[src/rtl/fifo_pkg.sv]
// Shared sizing helpers and read-mode enum for the parametrised FIFO.
package fifo_pkg;

    typedef enum logic {
        STD  = 1'b0,
        FWFT = 1'b1
    } fifo_mode_e;

    // Pointer and count share one width: they must represent 0..DEPTH inclusive.
    function automatic int ptr_w(input int depth);
        return $clog2(depth) + 1;
    endfunction

    function automatic int cnt_w(input int depth);
        return $clog2(depth) + 1;
    endfunction

    function automatic int addr_w(input int depth);
        return $clog2(depth);
    endfunction

endpackage

[src/rtl/fifo_param_if.sv]
// Producer/consumer handshake and status bundle for fifo_param.
interface fifo_param_if #(
    parameter int WIDTH = 8,
    parameter int DEPTH = 16
);
    import fifo_pkg::*;

    localparam int CNT_W = cnt_w(DEPTH);

    logic             wr;
    logic             rd;
    logic [WIDTH-1:0] data_in;
    logic [WIDTH-1:0] data_out;
    logic             empty;
    logic             full;
    logic             almost_full;
    logic             almost_empty;
    logic [CNT_W-1:0] count;
    logic             overflow;
    logic             underflow;

    modport master (
        output wr, rd, data_in,
        input  data_out, empty, full, almost_full, almost_empty,
               count, overflow, underflow
    );

    modport slave (
        input  wr, rd, data_in,
        output data_out, empty, full, almost_full, almost_empty,
               count, overflow, underflow
    );

endinterface

[src/rtl/fifo_mem.sv]
// DEPTH x WIDTH storage: synchronous write, asynchronous read, contents not reset.
module fifo_mem
    import fifo_pkg::*;
#(
    parameter int WIDTH = 8,
    parameter int DEPTH = 16
) (
    input  logic                      clock,
    input  logic                      we_i,
    input  logic [addr_w(DEPTH)-1:0]  waddr_i,
    input  logic [WIDTH-1:0]          wdata_i,
    input  logic [addr_w(DEPTH)-1:0]  raddr_i,
    output logic [WIDTH-1:0]          rdata_o
);

    logic [WIDTH-1:0] mem_q [DEPTH];

    // Storage array write port.
    always_ff @(posedge clock) begin
        if (we_i) begin
            mem_q[waddr_i] <= wdata_i;
        end
    end

    assign rdata_o = mem_q[raddr_i];

endmodule

[src/rtl/fifo_param.sv]
// Parametrised single-clock FIFO with fill level, threshold flags, error pulses
// and an optional first-word-fall-through read port.
module fifo_param #(
    parameter int WIDTH    = 8,
    parameter int DEPTH    = 16,
    parameter int AF_LEVEL = DEPTH - 2,
    parameter int AE_LEVEL = 2,
    parameter int FWFT     = 0
) (
    input  logic         clock,
    input  logic         rst,
    fifo_param_if.slave  bus
);

    localparam int PTR_W  = fifo_pkg::ptr_w(DEPTH);
    localparam int ADDR_W = fifo_pkg::addr_w(DEPTH);
    localparam int CNT_W  = fifo_pkg::cnt_w(DEPTH);

    localparam logic [CNT_W-1:0] DEPTH_C = CNT_W'(DEPTH);
    localparam logic [CNT_W-1:0] AF_C    = CNT_W'(AF_LEVEL);
    localparam logic [CNT_W-1:0] AE_C    = CNT_W'(AE_LEVEL);
    localparam logic             AF_RST  = (AF_LEVEL == 0) ? 1'b1 : 1'b0;

    localparam fifo_pkg::fifo_mode_e MODE = (FWFT != 0) ? fifo_pkg::FWFT : fifo_pkg::STD;

    logic [PTR_W-1:0] wr_ptr_q, wr_ptr_d;
    logic [PTR_W-1:0] rd_ptr_q, rd_ptr_d;
    logic [CNT_W-1:0] count_q,  count_d;
    logic             empty_q,  empty_d;
    logic             full_q,   full_d;
    logic             af_q,     af_d;
    logic             ae_q,     ae_d;
    logic             ovf_q,    ovf_d;
    logic             unf_q,    unf_d;
    logic [WIDTH-1:0] dout_q,   dout_d;

    logic             wr_ok_s;
    logic             rd_ok_s;
    logic [WIDTH-1:0] mem_rdata_s;

    fifo_mem #(
        .WIDTH (WIDTH),
        .DEPTH (DEPTH)
    ) u_mem (
        .clock   (clock),
        .we_i    (wr_ok_s),
        .waddr_i (wr_ptr_q[ADDR_W-1:0]),
        .wdata_i (bus.data_in),
        .raddr_i (rd_ptr_q[ADDR_W-1:0]),
        .rdata_o (mem_rdata_s)
    );

    // Acceptance, next pointers/count and flags computed from the next count.
    always_comb begin
        wr_ok_s  = 1'b0;
        rd_ok_s  = 1'b0;
        wr_ptr_d = wr_ptr_q;
        rd_ptr_d = rd_ptr_q;
        count_d  = count_q;
        dout_d   = dout_q;

        // A read on a full FIFO frees the slot the simultaneous write fills.
        wr_ok_s = bus.wr && (!full_q || bus.rd);
        rd_ok_s = bus.rd && !empty_q;

        if (wr_ok_s) begin
            wr_ptr_d = wr_ptr_q + PTR_W'(1);
        end else begin
            wr_ptr_d = wr_ptr_q;
        end

        if (rd_ok_s) begin
            rd_ptr_d = rd_ptr_q + PTR_W'(1);
            dout_d   = mem_rdata_s;
        end else begin
            rd_ptr_d = rd_ptr_q;
            dout_d   = dout_q;
        end

        case ({wr_ok_s, rd_ok_s})
            2'b10:   count_d = count_q + CNT_W'(1);
            2'b01:   count_d = count_q - CNT_W'(1);
            default: count_d = count_q;
        endcase

        empty_d = (count_d == CNT_W'(0));
        full_d  = (count_d == DEPTH_C);
        af_d    = (count_d >= AF_C);
        ae_d    = (count_d <= AE_C);
        ovf_d   = bus.wr && !wr_ok_s;
        unf_d   = bus.rd && !rd_ok_s;
    end

    // State register with synchronous reset; rst overrides any request.
    always_ff @(posedge clock) begin
        if (rst) begin
            wr_ptr_q <= '0;
            rd_ptr_q <= '0;
            count_q  <= '0;
            empty_q  <= 1'b1;
            full_q   <= 1'b0;
            af_q     <= AF_RST;
            ae_q     <= 1'b1;
            ovf_q    <= 1'b0;
            unf_q    <= 1'b0;
            dout_q   <= '0;
        end else begin
            wr_ptr_q <= wr_ptr_d;
            rd_ptr_q <= rd_ptr_d;
            count_q  <= count_d;
            empty_q  <= empty_d;
            full_q   <= full_d;
            af_q     <= af_d;
            ae_q     <= ae_d;
            ovf_q    <= ovf_d;
            unf_q    <= unf_d;
            dout_q   <= dout_d;
        end
    end

    assign bus.data_out     = (MODE == fifo_pkg::FWFT) ? (empty_q ? '0 : mem_rdata_s) : dout_q;
    assign bus.empty        = empty_q;
    assign bus.full         = full_q;
    assign bus.almost_full  = af_q;
    assign bus.almost_empty = ae_q;
    assign bus.count        = count_q;
    assign bus.overflow     = ovf_q;
    assign bus.underflow    = unf_q;

endmodule

[src/flat_wrapper.sv]
// flat-port wrapper written by rule: the top's interface ports become plain ports
module fifo_param_flat 
#(
    parameter int WIDTH    = 8,
    parameter int DEPTH    = 16,
    parameter int AF_LEVEL = DEPTH - 2,
    parameter int AE_LEVEL = 2,
    parameter int FWFT     = 0
)
  (clock, rst, bus_wr, bus_rd, bus_data_in, bus_data_out, bus_empty, bus_full, bus_almost_full, bus_almost_empty, bus_count, bus_overflow, bus_underflow);
  fifo_param_if #(.WIDTH(WIDTH), .DEPTH(DEPTH)) bus_i ();
  input  logic clock;
  input  logic rst;
  input wire logic [$bits(bus_i.wr)-1:0] bus_wr;
  input wire logic [$bits(bus_i.rd)-1:0] bus_rd;
  input wire logic [$bits(bus_i.data_in)-1:0] bus_data_in;
  output wire logic [$bits(bus_i.data_out)-1:0] bus_data_out;
  output wire logic [$bits(bus_i.empty)-1:0] bus_empty;
  output wire logic [$bits(bus_i.full)-1:0] bus_full;
  output wire logic [$bits(bus_i.almost_full)-1:0] bus_almost_full;
  output wire logic [$bits(bus_i.almost_empty)-1:0] bus_almost_empty;
  output wire logic [$bits(bus_i.count)-1:0] bus_count;
  output wire logic [$bits(bus_i.overflow)-1:0] bus_overflow;
  output wire logic [$bits(bus_i.underflow)-1:0] bus_underflow;
  assign bus_i.wr = bus_wr;
  assign bus_i.rd = bus_rd;
  assign bus_i.data_in = bus_data_in;
  assign bus_data_out = bus_i.data_out;
  assign bus_empty = bus_i.empty;
  assign bus_full = bus_i.full;
  assign bus_almost_full = bus_i.almost_full;
  assign bus_almost_empty = bus_i.almost_empty;
  assign bus_count = bus_i.count;
  assign bus_overflow = bus_i.overflow;
  assign bus_underflow = bus_i.underflow;
  fifo_param #(.WIDTH(WIDTH), .DEPTH(DEPTH), .AF_LEVEL(AF_LEVEL), .AE_LEVEL(AE_LEVEL), .FWFT(FWFT)) u_core (.clock(clock), .rst(rst), .bus(bus_i));
endmodule
[config.mk]
export PLATFORM = ihp-sg13g2
export DESIGN_NAME = fifo_param_flat
export DESIGN_NICKNAME = d
export VERILOG_FILES = /design/src/rtl/fifo_pkg.sv /design/src/rtl/fifo_param_if.sv /design/src/rtl/fifo_mem.sv /design/src/rtl/fifo_param.sv /design/src/flat_wrapper.sv
export SDC_FILE = /design/constraint.sdc
export NUM_CORES = 1
export LEC_CHECK = 0
export BUFFER_PORTS_ARGS = -buffer_cell sg13g2_buf_2
export CAP_MARGIN = 20
export CELL_PAD_IN_SITES_DETAIL_PLACEMENT = 1
export CELL_PAD_IN_SITES_GLOBAL_PLACEMENT = 1
export CORE_ASPECT_RATIO = 1.1
export CORE_MARGIN = 20
export CORE_UTILIZATION = 45
export CTS_CLUSTER_DIAMETER = 40
export DETAILED_ROUTE_END_ITERATION = 7
export PLACE_DENSITY = 0.81
export SETUP_SLACK_MARGIN = 0.02
export SLEW_MARGIN = 20
export SYNTH_ARGS = -nofsm -noshare
export SYNTH_HDL_FRONTEND = slang
export SYNTH_SLANG_ARGS = --single-unit
export TNS_END_PERCENT = 30
[constraint.sdc]
create_clock -name clock -period 2.3 [get_ports clock]
set_input_delay 0.23 -clock clock [delete_from_list [all_inputs] [get_ports clock]]
set_output_delay 0.23 -clock clock [all_outputs]
set_load 0.01 [all_outputs]
==> results of run 1 <==
==> final cells by class <==
type	instances	area, µm²	share of cell area [%]
clock buffer	49	1500	9.30
inverter	4	21.8	0.135
sequential	155	7590	47.0
clock inverter	5	27.2	0.168
tie	155	1120	6.96
timing repair buffer	81	644	3.98
multi-input combinational	372	5250	32.5
==> synthesized netlist by cell type, types with 2 or more instances <==
master / n / share of area, %
nor2_1: 25 / 1.3
mux4_1: 18 / 5.1
nor2b_1: 6 / 0.40
a21o_1: 4 / 0.37
nand2_1: 21 / 1.1
a21oi_1: 9 / 0.60
nand2b_1: 42 / 2.8
or3_1: 2 / 0.19
buf_4: 15 / 1.6
nand4_1: 10 / 0.80
nand3b_1: 2 / 0.19
mux2_1: 113 / 15
xnor2_1: 4 / 0.43
and2_1: 2 / 0.13
o21ai_1: 27 / 1.8
buf_8: 7 / 1.2
nand3_1: 27 / 1.8
nor3_1: 10 / 0.67
nor4_1: 3 / 0.24
buf_2: 13 / 0.87
xor2_1: 7 / 0.75
a22oi_1: 9 / 0.72
mux2_2: 24 / 3.5
dfrbpq_1: 155 / 56
buf_1: 26 / 1.4
inv_1: 4 / 0.16
==> power breakdown <==
part	total [mW]	internal [mW]	switching [mW]
clock	2.98	2.07	0.916
combinational	0.633	0.355	0.277
sequential	4.15	4.03	0.114
total	7.76	6.45	1.31
==> metrics by stage <==
step | std cells | setup WS [ns] | total power, mW | util (%) | hold WS, ns
after floorplan | 747 | 1.15 | 4.62 | - | 0.297
after global placement | 767 | 0.640 | 4.76 | 49.9 | 0.297
after detailed placement | 767 | 0.576 | 4.80 | 49.9 | 0.305
after CTS | 821 | 0.705 | 7.79 | 55.1 | 0.0204
after global routing | 821 | 0.600 | 8.00 | 55.1 | 0.0202
final | 821 | 0.710 | 7.76 | 55.1 | 0.0376
==> kinds of logic after synthesis <==
logic type | count (synthesis)
compound gates | 50
xor+xnor | 11
buf+inv | 65
flops | 155
mux | 155
other cells | 1
simple gates | 156
==> sequential cells by signal, indices dropped and copies added, names as in the netlist <==
name	count
u_core.u_mem.mem_q	128
u_core.bus.data_out	8
u_core.bus.count	5
u_core.rd_ptr_q	4
u_core.wr_ptr_q	4
u_core.bus.almost_empty	1
u_core.bus.almost_full	1
u_core.bus.empty	1
u_core.bus.full	1
u_core.bus.overflow	1
u_core.bus.underflow	1
==> worst max path at each step <==
stage	end	slack, ns	depth (start not counted)
after floorplan	u_core.u_mem.mem_q[5][0]	1.15	7
after global placement	u_core.u_mem.mem_q[7][2]	0.64	6
after detailed placement	u_core.u_mem.mem_q[7][4]	0.58	6
after CTS	u_core.u_mem.mem_q[7][4]	0.71	5
after global routing	u_core.u_mem.mem_q[7][3]	0.60	5
final	u_core.u_mem.mem_q[7][4]	0.71	5
==> placed cells by master, fill, tap and decap left out, types with 21 or more instances in the layout <==
master	count
nor2_1	25
nand2_1	21
tiehi	155
buf_2	31
buf_8	33
mux2_1	113
o21ai_1	27
mux2_2	24
buf_1	50
dfrbpq_1	155
nand3_1	27
nand2b_1	42
==> layer usage <==
layer	part of all wire (%)	GRT usage (%)	routed length [µm]
Metal2	58	20.1	14400
Metal3	41	11.0	10100
Metal4	1.3	0.0298	315
Metal5	0	0	0
==> flow_summary.json, run 1 <==
{
  "routedWlPerCell_um": 30.3,
  "place_hpwl_mm": 18.5,
  "syn_inst": 593,
  "io_pins": 31,
  "port_buffers": 30,
  "cts-root-buf": "buf_8",
  "powerDensity_mw_per_mm2": 480,
  "violations": "fanout limit",
  "synth-simple-area-share_pct": 10.2,
  "ant_nets": 0,
  "whs_path_depth": 2,
  "core_area_mm2": 0.0293,
  "worst-path-buf-inv": 0,
  "ys_ff_latch": 155,
  "cp.arrival_ns": 1.83,
  "critPathLaunch": "u_core.bus.full",
  "critPathMaxStageDelay_ns": 0.52,
  "routed_wl_mm": 24.9,
  "crit_type": "flop to flop",
  "cts_max_level": 5,
  "start_kind": "flop",
  "start_util_pct": 46.2,
  "synth_xor_area_share_pct": 1.18,
  "stdcell_area_mm2": 0.0162,
  "dr.pass1.iters": 6,
  "p_leak_nw": 853,
  "crit_required_ns": 2.54,
  "layout-drive-gt1-share_pct": 13.0,
  "cts_tree": "done",
  "grt_pass1_vias": 5441,
  "antenna_found_initial": 0,
  "grt_max_degree": 17,
  "ir_drop_mv": 4.95,
  "reg2regPathDepth": 5,
  "fp.dieW_um": 206,
  "hold_violations": 0,
  "fin_tns_setup_ns": 0,
  "maxSlewHeadroom_pct": 76.1,
  "fanout_violations": 1,
  "skew_ns": 0.00492,
  "postCtsSetupBuffers": 0,
  "avgSynthCellArea_um2": 22.9,
  "holdPathEnd": "u_core.rd_ptr_q[0]",
  "place_congestion": 0.470,
  "worst-path-max-fanout": 8,
  "crit_chain": "nand2b_1, and2_1, nand3b_1, nor2_1, mux2_2",
  "slew_violations": 0,
  "clk_path_buf_depth": 3,
  "areaGrowthSynthToFinish_pct": 19.2,
  "grt-ovfl-total": 0,
  "nFillCells": 1761,
  "holdBufCountCts": 0,
  "cp-end-kind": "flop",
  "path_clk_slew_ns": 0.03,
  "synthMuxAreaShare_pct": 23.7,
  "cpMaxStageDelayCell": "nor2_1",
  "reg2reg_to": "u_core.u_mem.mem_q[7][4]",
  "synth_comb_area_leader": "multiplexers",
  "grtUsageTotal_pct": 7.49,
  "synth-seq-area-share_pct": 56.0,
  "synth_compound_area_share_pct": 3.61,
  "netlist_area_mm2": 0.0136,
  "finalNetCount": 830,
  "die_h_um": 222,
  "min_path_type": "input port to flop",
  "setup_viol": 0,
  "dr_total_vias": 4817,
  "ctsResizeCount": 0,
  "drc": 0,
  "insertion_delay_ns": 0.37,
  "ys_types": 34,
  "grt_pass1_wl_mm": 38.9,
  "nWellTaps": 0,
  "num_rows": 47,
  "post-route-period-util_pct": 69.1,
  "finalCriticalPeriod_ns": 1.59,
  "viasPerCell": 5.87,
  "r2r_slack_ns": 0.71,
  "synth_flop_cell": "dfrbpq_1",
  "maxCapViolCount": 0,
  "die_area_mm2": 0.0457,
  "yosys_warnings": 1,
  "cts.sinks": 155,
  "placed_cell_area_mm2": 0.0146,
  "outcome": "finished with violations",
  "critPathTopFamily": "simple AND/OR/NAND/NOR gates",
  "cts_buffers": 49,
  "worstMarginPinSlew_ns": 0.599,
  "fmax_mhz": 629,
  "r2r_start": "u_core.bus.full",
  "hp-start": "rst",
  "diodes": 0,
  "drtIter0Drc": 225,
  "rsz0062_at_grt": "false"
}
No activity file was read; power rests on OpenSTA's default activity.
==> inputs of run 2 (changes only) <==
--- a/config.mk
+++ b/config.mk
@@ -14,7 +14,7 @@
 export CORE_UTILIZATION = 45
 export CTS_CLUSTER_DIAMETER = 40
 export DETAILED_ROUTE_END_ITERATION = 7
-export PLACE_DENSITY = 0.81
+export PLACE_DENSITY = 0.84
 export SETUP_SLACK_MARGIN = 0.02
 export SLEW_MARGIN = 20
 export SYNTH_ARGS = -nofsm -noshare
==> constraint.sdc (replaced) <==
create_clock -name clock -period 1.3 [get_ports clock]
set_input_delay 0.13 -clock clock [delete_from_list [all_inputs] [get_ports clock]]
set_output_delay 0.13 -clock clock [all_outputs]
set_load 0.01 [all_outputs]
==> run 2 against run 1 <==
  * First-iteration DRC count increased by 24%
  * Sequential cell count unchanged
  * The flow still finishes with violations (fanout limit)
  * Power increased by 77%
  * Critical path depth increased by 5
  * Non-clock buffer count increased by 31
  * Core utilization increased by 2.1 points
  * Global-route usage increased by 0.37 points
  * Clock skew increased by 0.0021 ns
  * Clock power increased by 77%
  * Critical endpoint is now u_core.u_mem.mem_q[4][5]
  * Via count increased by 4.8%
  * Sequential power increased by 77%
==> flow_summary.json, run 2 (synthesis gave the netlist of run 1 again) <==
{
  "antenna_found_initial": 0,
  "viasPerCell": 5.93,
  "place_inst": 782,
  "p_leak_nw": 816,
  "cts_max_level": 5,
  "violations": "fanout limit",
  "largest_reg_flops": 128,
  "nFillCells": 1765,
  "finalNetCount": 861,
  "clk_path_buf_depth": 3,
  "nWellTaps": 0,
  "cts.sinks": 155,
  "reg2reg_to": "u_core.u_mem.mem_q[4][5]",
  "path_clk_slew_ns": 0.03,
  "grt_pass1_vias": 5573,
  "routedWlPerCell_um": 30.8,
  "worst-path-max-fanout": 8,
  "dr.pass1.iters": 4,
  "maxCapViolCount": 0,
  "diodes": 0,
  "port_buffers": 30,
  "die_area_mm2": 0.0457,
  "drc": 0,
  "powerDensity_mw_per_mm2": 820,
  "finish.utilization_pct": 57.3,
  "cts_tree": "done",
  "cp.arrival_ns": 1.51,
  "grt-ovfl-total": 0,
  "crit_required_ns": 1.55,
  "start_kind": "input port",
  "min_path_type": "input port to flop",
  "layout-drive-gt1-share_pct": 16.7,
  "cts-root-buf": "buf_8",
  "drtIter0Drc": 279,
  "crit_type": "input port to flop",
  "areaGrowthSynthToFinish_pct": 23.8,
  "reg2regPathDepth": 8,
  "slew_violations": 0,
  "core_area_mm2": 0.0293,
  "final_cell_mix": "tiehi (155), dfrbpq_1 (154), mux2_1 (113)",
  "outcome": "finished with violations",
  "dr_total_vias": 5050,
  "io_pins": 31,
  "grtUsageTotal_pct": 7.86,
  "post-route-period-util_pct": 97.4,
  "final_common_cell": "tiehi",
  "cts_buffers": 49,
  "place_congestion": 0.487,
  "die_h_um": 222,
  "critPathLaunch": "bus_rd",
  "endpoint": "u_core.u_mem.mem_q[4][5]",
  "finalCriticalPeriod_ns": 1.27,
  "instances_no_fill": 852,
  "ir_drop_mv": 10.9,
  "grt_pass1_wl_mm": 40.4,
  "rsz0062_at_grt": "true",
  "ant_nets": 0,
  "start_util_pct": 46.2,
  "r2r_start": "u_core.bus.full",
  "fanout_violations": 1,
  "regMostFlops": "u_core.u_mem.mem_q",
  "fin_tns_setup_ns": 0,
  "maxSlewHeadroom_pct": 84.5,
  "routed_wl_mm": 26.2,
  "setup_viol": 0,
  "place_hpwl_mm": 18.6,
  "skew_ns": 0.00697,
  "r2r_slack_ns": 0.07,
  "cp-end-kind": "flop",
  "fp.dieW_um": 206,
  "num_rows": 47,
  "grt_max_degree": 17,
  "hold_violations": 0,
  "power_mw": 13.8,
  "fmax_mhz": 790,
  "insertion_delay_ns": 0.37,
  "worstMarginPinSlew_ns": 0.390
}
run 2: cell types whose count changed in the layout (fill, tap and decap cells not counted), sizes merged:
cell / before / now
buf: 130 / 153
dlygate4sd3: 0 / 8
run 2: area by class of cell:
cell class | count | area, µm² | area share [%]
timing repair buffer | 112 | 1260 | 7.47
inverter | 4 | 21.8 | 0.130
clock buffer | 49 | 1500 | 8.95
clock inverter | 5 | 27.2 | 0.162
tie | 155 | 1120 | 6.70
sequential | 155 | 7600 | 45.2
multi-input combinational | 372 | 5270 | 31.4
run 2: power breakdown:
part           total, mW  internal, mW  switching [mW]
registers           7.33          7.13           0.197
logic               1.18         0.663           0.516
clock network       5.26          3.66            1.61
run 2: worst min path at each step:
| stage | from | endpoint | slack, ns | cells after the start |
|---|---|---|---|---|
| CTS | bus_data_in[5] | u_core.u_mem.mem_q[3][5] | 0.007 | 2 |
| floorplan | rst | u_core.bus.empty | 0.25 | 2 |
| detailed placement | u_core.u_mem.mem_q[2][0] | u_core.u_mem.mem_q[2][0] | 0.31 | 1 |
| finish | bus_data_in[5] | u_core.u_mem.mem_q[2][5] | 0.01 | 2 |
| global placement | rst | u_core.bus.count[4] | 0.30 | 2 |
| global route | bus_data_in[5] | u_core.u_mem.mem_q[3][5] | 0.01 | 2 |
run 2: timing repair:
| item | in CTS | in global routing |
|---|---|---|
| hold buffers | 8 | 0 |
| setup buffers | 4 | 4 |
| endpoints found under the setup margin | 53 | 103 |
| gates resized for setup | 0 | 7 |
| hold endpoints to repair | 14 | 0 |
| pin swaps | 2 | 2 |
run 2: critical path: stages:
cell           delay (ns)
dlygate4sd3_1        0.35
buf_2                0.09
nand2b_1             0.10
and2_2               0.15
nand3b_1             0.11
buf_1                0.10
buf_1                0.09
nor3_2               0.10
buf_8                0.12
mux2_1               0.17
run 2: through the flow:
| step | cell area [µm²] | hold WS (ns) | setup slack, ns |
|---|---|---|---|
| 2_1_floorplan | 14700 | 0.245 | 0.208 |
| 3_3_place_gp | 15000 | 0.303 | 0.0435 |
| 3_5_place_dp | 15000 | 0.312 | -0.0121 |
| 4_1_cts | 16700 | 0.00662 | 0.0163 |
| 5_1_grt | 16800 | 0.00972 | -0.00425 |
| 6_report | 16800 | 0.0134 | 0.0334 |
run 2: routing by layer:
layer | vias up | wire (µm) | GRT usage [%]
Metal3 | 95 | 10700 | 11.4
Metal4 | 0 | 704 | 0.159
Metal5 | - | 0 | 0
Metal1 | 2596 | - | -
Metal2 | 2359 | 14900 | 21.0
==> inputs of run 3 (changes only) <==
--- a/config.mk
+++ b/config.mk
@@ -10,11 +10,11 @@
 export CELL_PAD_IN_SITES_DETAIL_PLACEMENT = 1
 export CELL_PAD_IN_SITES_GLOBAL_PLACEMENT = 1
 export CORE_ASPECT_RATIO = 1.1
-export CORE_MARGIN = 20
+export CORE_MARGIN = 22
 export CORE_UTILIZATION = 45
 export CTS_CLUSTER_DIAMETER = 40
 export DETAILED_ROUTE_END_ITERATION = 7
-export PLACE_DENSITY = 0.84
+export PLACE_DENSITY = 0.81
 export SETUP_SLACK_MARGIN = 0.02
 export SLEW_MARGIN = 20
 export SYNTH_ARGS = -nofsm -noshare
==> constraint.sdc (replaced) <==
create_clock -name clock -period 1.5 [get_ports clock]
set_input_delay 0.15 -clock clock [delete_from_list [all_inputs] [get_ports clock]]
set_output_delay 0.15 -clock clock [all_outputs]
set_load 0.01 [all_outputs]
==> run 3 against run 2 <==
  * The run still ends with fanout limit unresolved
  * Critical path depth decreased by 2
  * Sequential power shrank 13%
  * Worst setup slack better by 0.072 ns
  * Combinational power is 17% lower
  * Via count fell by 1.5%
  * First-iteration DRC count is 3.2% higher
  * Clock skew is 0.0027 ns higher
  * Sequential share of layout area up 1.1 points
  * Clock power is 13% lower
  * Non-clock buffer count down 13
  * Worst hold slack better by 0.017 ns
  * Sequential cell count stayed put
  * Largest power group unchanged
==> flow_summary.json, run 3 (synthesis gave the netlist of run 1 again) <==
{
  "die_h_um": 226,
  "fp.dieW_um": 210,
  "dr_total_vias": 4975,
  "cts_buffers": 49,
  "worst-path-max-fanout": 8,
  "diodes": 0,
  "r2r_slack_ns": 0.16,
  "cp.arrival_ns": 1.65,
  "skew_ns": 0.00963,
  "core_area_mm2": 0.0293,
  "regMostFlops": "u_core.u_mem.mem_q",
  "clk_path_buf_depth": 3,
  "maxCapViolCount": 0,
  "grt-ovfl-total": 0,
  "fmax_mhz": 717,
  "drtIter0Drc": 288,
  "critPathMaxStageDelay_ns": 0.35,
  "routedWlPerCell_um": 30.2,
  "ant_nets": 0,
  "start_util_pct": 46.2,
  "port_buffers": 30,
  "path_clk_slew_ns": 0.02,
  "insertion_delay_ns": 0.38,
  "outcome": "finished with violations",
  "die_area_mm2": 0.0474,
  "fanout_violations": 1,
  "cts-root-buf": "buf_8",
  "largest_reg_flops": 128,
  "viasPerCell": 5.93,
  "crit_required_ns": 1.76,
  "grt_max_degree": 17,
  "dr.pass1.iters": 4,
  "io_pins": 31,
  "ir_drop_mv": 7.00,
  "crit_type": "input port to flop",
  "metal2_length_mm": 14.3,
  "violations": "fanout limit",
  "layout-drive-gt1-share_pct": 14.9,
  "num_rows": 47,
  "maxSlewHeadroom_pct": 85.8,
  "grt_pass1_vias": 5494,
  "finalNetCount": 848,
  "hp-start": "bus_data_in[7]",
  "place_inst": 780,
  "place_congestion": 0.485,
  "cts_tree": "done",
  "critPathTopFamily": "simple AND/OR/NAND/NOR gates",
  "cpMaxStageDelayCell": "dlygate4sd3_1",
  "powerDensity_mw_per_mm2": 727,
  "final_cell_mix": "dfrbpq_1 (155), tiehi (155), mux2_1 (113)",
  "whs_path_depth": 2,
  "reg2reg_to": "u_core.u_mem.mem_q[12][3]",
  "dr_wl_metal3_mm": 10.5,
  "cts.sinks": 155,
  "crit_chain": "dlygate4sd3_1, buf_2, nand2b_1, and2_1, nand3_1, nor2b_1, buf_2, mux2_1",
  "setup_viol": 0,
  "nFillCells": 1770,
  "hold_violations": 0,
  "cp_common_cell": "buf_2",
  "fin_tns_setup_ns": 0,
  "reg2regPathDepth": 6,
  "grtUsageTotal_pct": 7.36,
  "nWellTaps": 0,
  "post-route-period-util_pct": 93.0,
  "r2r_start": "u_core.bus.full",
  "holdPathEnd": "u_core.u_mem.mem_q[2][7]",
  "grt_pass1_wl_mm": 39.5,
  "min_path_type": "input port to flop",
  "cts_max_level": 5,
  "worstMarginPinSlew_ns": 0.357,
  "postCtsSetupBuffers": 0,
  "rsz0062_at_grt": "false",
  "cp-end-kind": "flop",
  "route.metal4.wl_um": 565,
  "start_kind": "input port",
  "p_leak_nw": 837,
  "slew_violations": 0,
  "drc": 0,
  "place_hpwl_mm": 18.4,
  "areaGrowthSynthToFinish_pct": 20.8,
  "antenna_found_initial": 0,
  "instances_no_fill": 839,
  "routed_wl_mm": 25.3,
  "worst-path-buf-inv": 3,
  "finalCriticalPeriod_ns": 1.39,
  "worstSetupPathDepth": 8
}
==> run 3: cell count changes in the layout (fill, tap and decap cells not counted), moves of 2 or more <==
cell and delta:
buf_2 +11, buf_4 -8, buf_8 -14, dlygate4sd3_1 -3
nor2_1 +2, nor2_2 -2, nor2b_1 +2, nor2b_2 -2
==> run 3: routing by layer <==
metal   share of wire [%]  up-vias  GRT usage (%)
Metal2                 56     2321           19.5
Metal4                2.2        0              0
Metal5                  0        -              0
Metal1                  -     2567              -
Metal3                 41       87           11.0
==> run 3: worst max-delay path by stage <==
stage / from / slack (ns) / endpoint
global route: bus_rd / 0.03 / u_core.u_mem.mem_q[12][5]
detailed placement: bus_rd / 0.11 / u_core.u_mem.mem_q[12][2]
CTS: bus_rd / 0.12 / u_core.u_mem.mem_q[12][2]
floorplan: u_core.bus.full / 0.41 / u_core.u_mem.mem_q[5][0]
global placement: bus_rd / 0.15 / u_core.u_mem.mem_q[8][3]
finish: bus_rd / 0.11 / u_core.u_mem.mem_q[12][3]
==> run 3: repair_timing <==
action,in CTS,in global routing
hold endpoints to repair,7,0
hold buffers,5,0
resized for setup,0,0
==> run 3: cell type report <==
class	instances	area, µm²	share of cell area [%]
multi-input combinational	372	5250	32.1
sequential	155	7590	46.3
inverter	4	21.8	0.133
clock buffer	49	1500	9.18
timing repair buffer	99	867	5.29
clock inverter	5	27.2	0.166
tie	155	1120	6.86
==> run 3: stage by stage <==
| step | cell area, µm² | total power [mW] | worst slack, ns | hold WS, ns | util [%] |
|---|---|---|---|---|---|
| floorplan | 14700 | 7.09 | 0.408 | 0.265 | - |
| global placement | 14800 | 7.32 | 0.150 | 0.306 | 50.4 |
| detailed placement | 14800 | 7.37 | 0.105 | 0.307 | 50.4 |
| CTS | 16400 | 12.0 | 0.117 | 0.00823 | 55.9 |
| global route | 16400 | 12.3 | 0.0349 | 0.0129 | 55.9 |
| finish | 16400 | 11.9 | 0.105 | 0.0299 | 55.9 |
==> run 3: power breakdown <==
part | switching [mW] | internal (mW)
registers | 0.181 | 6.18
logic | 0.418 | 0.558
clock network | 1.41 | 3.17
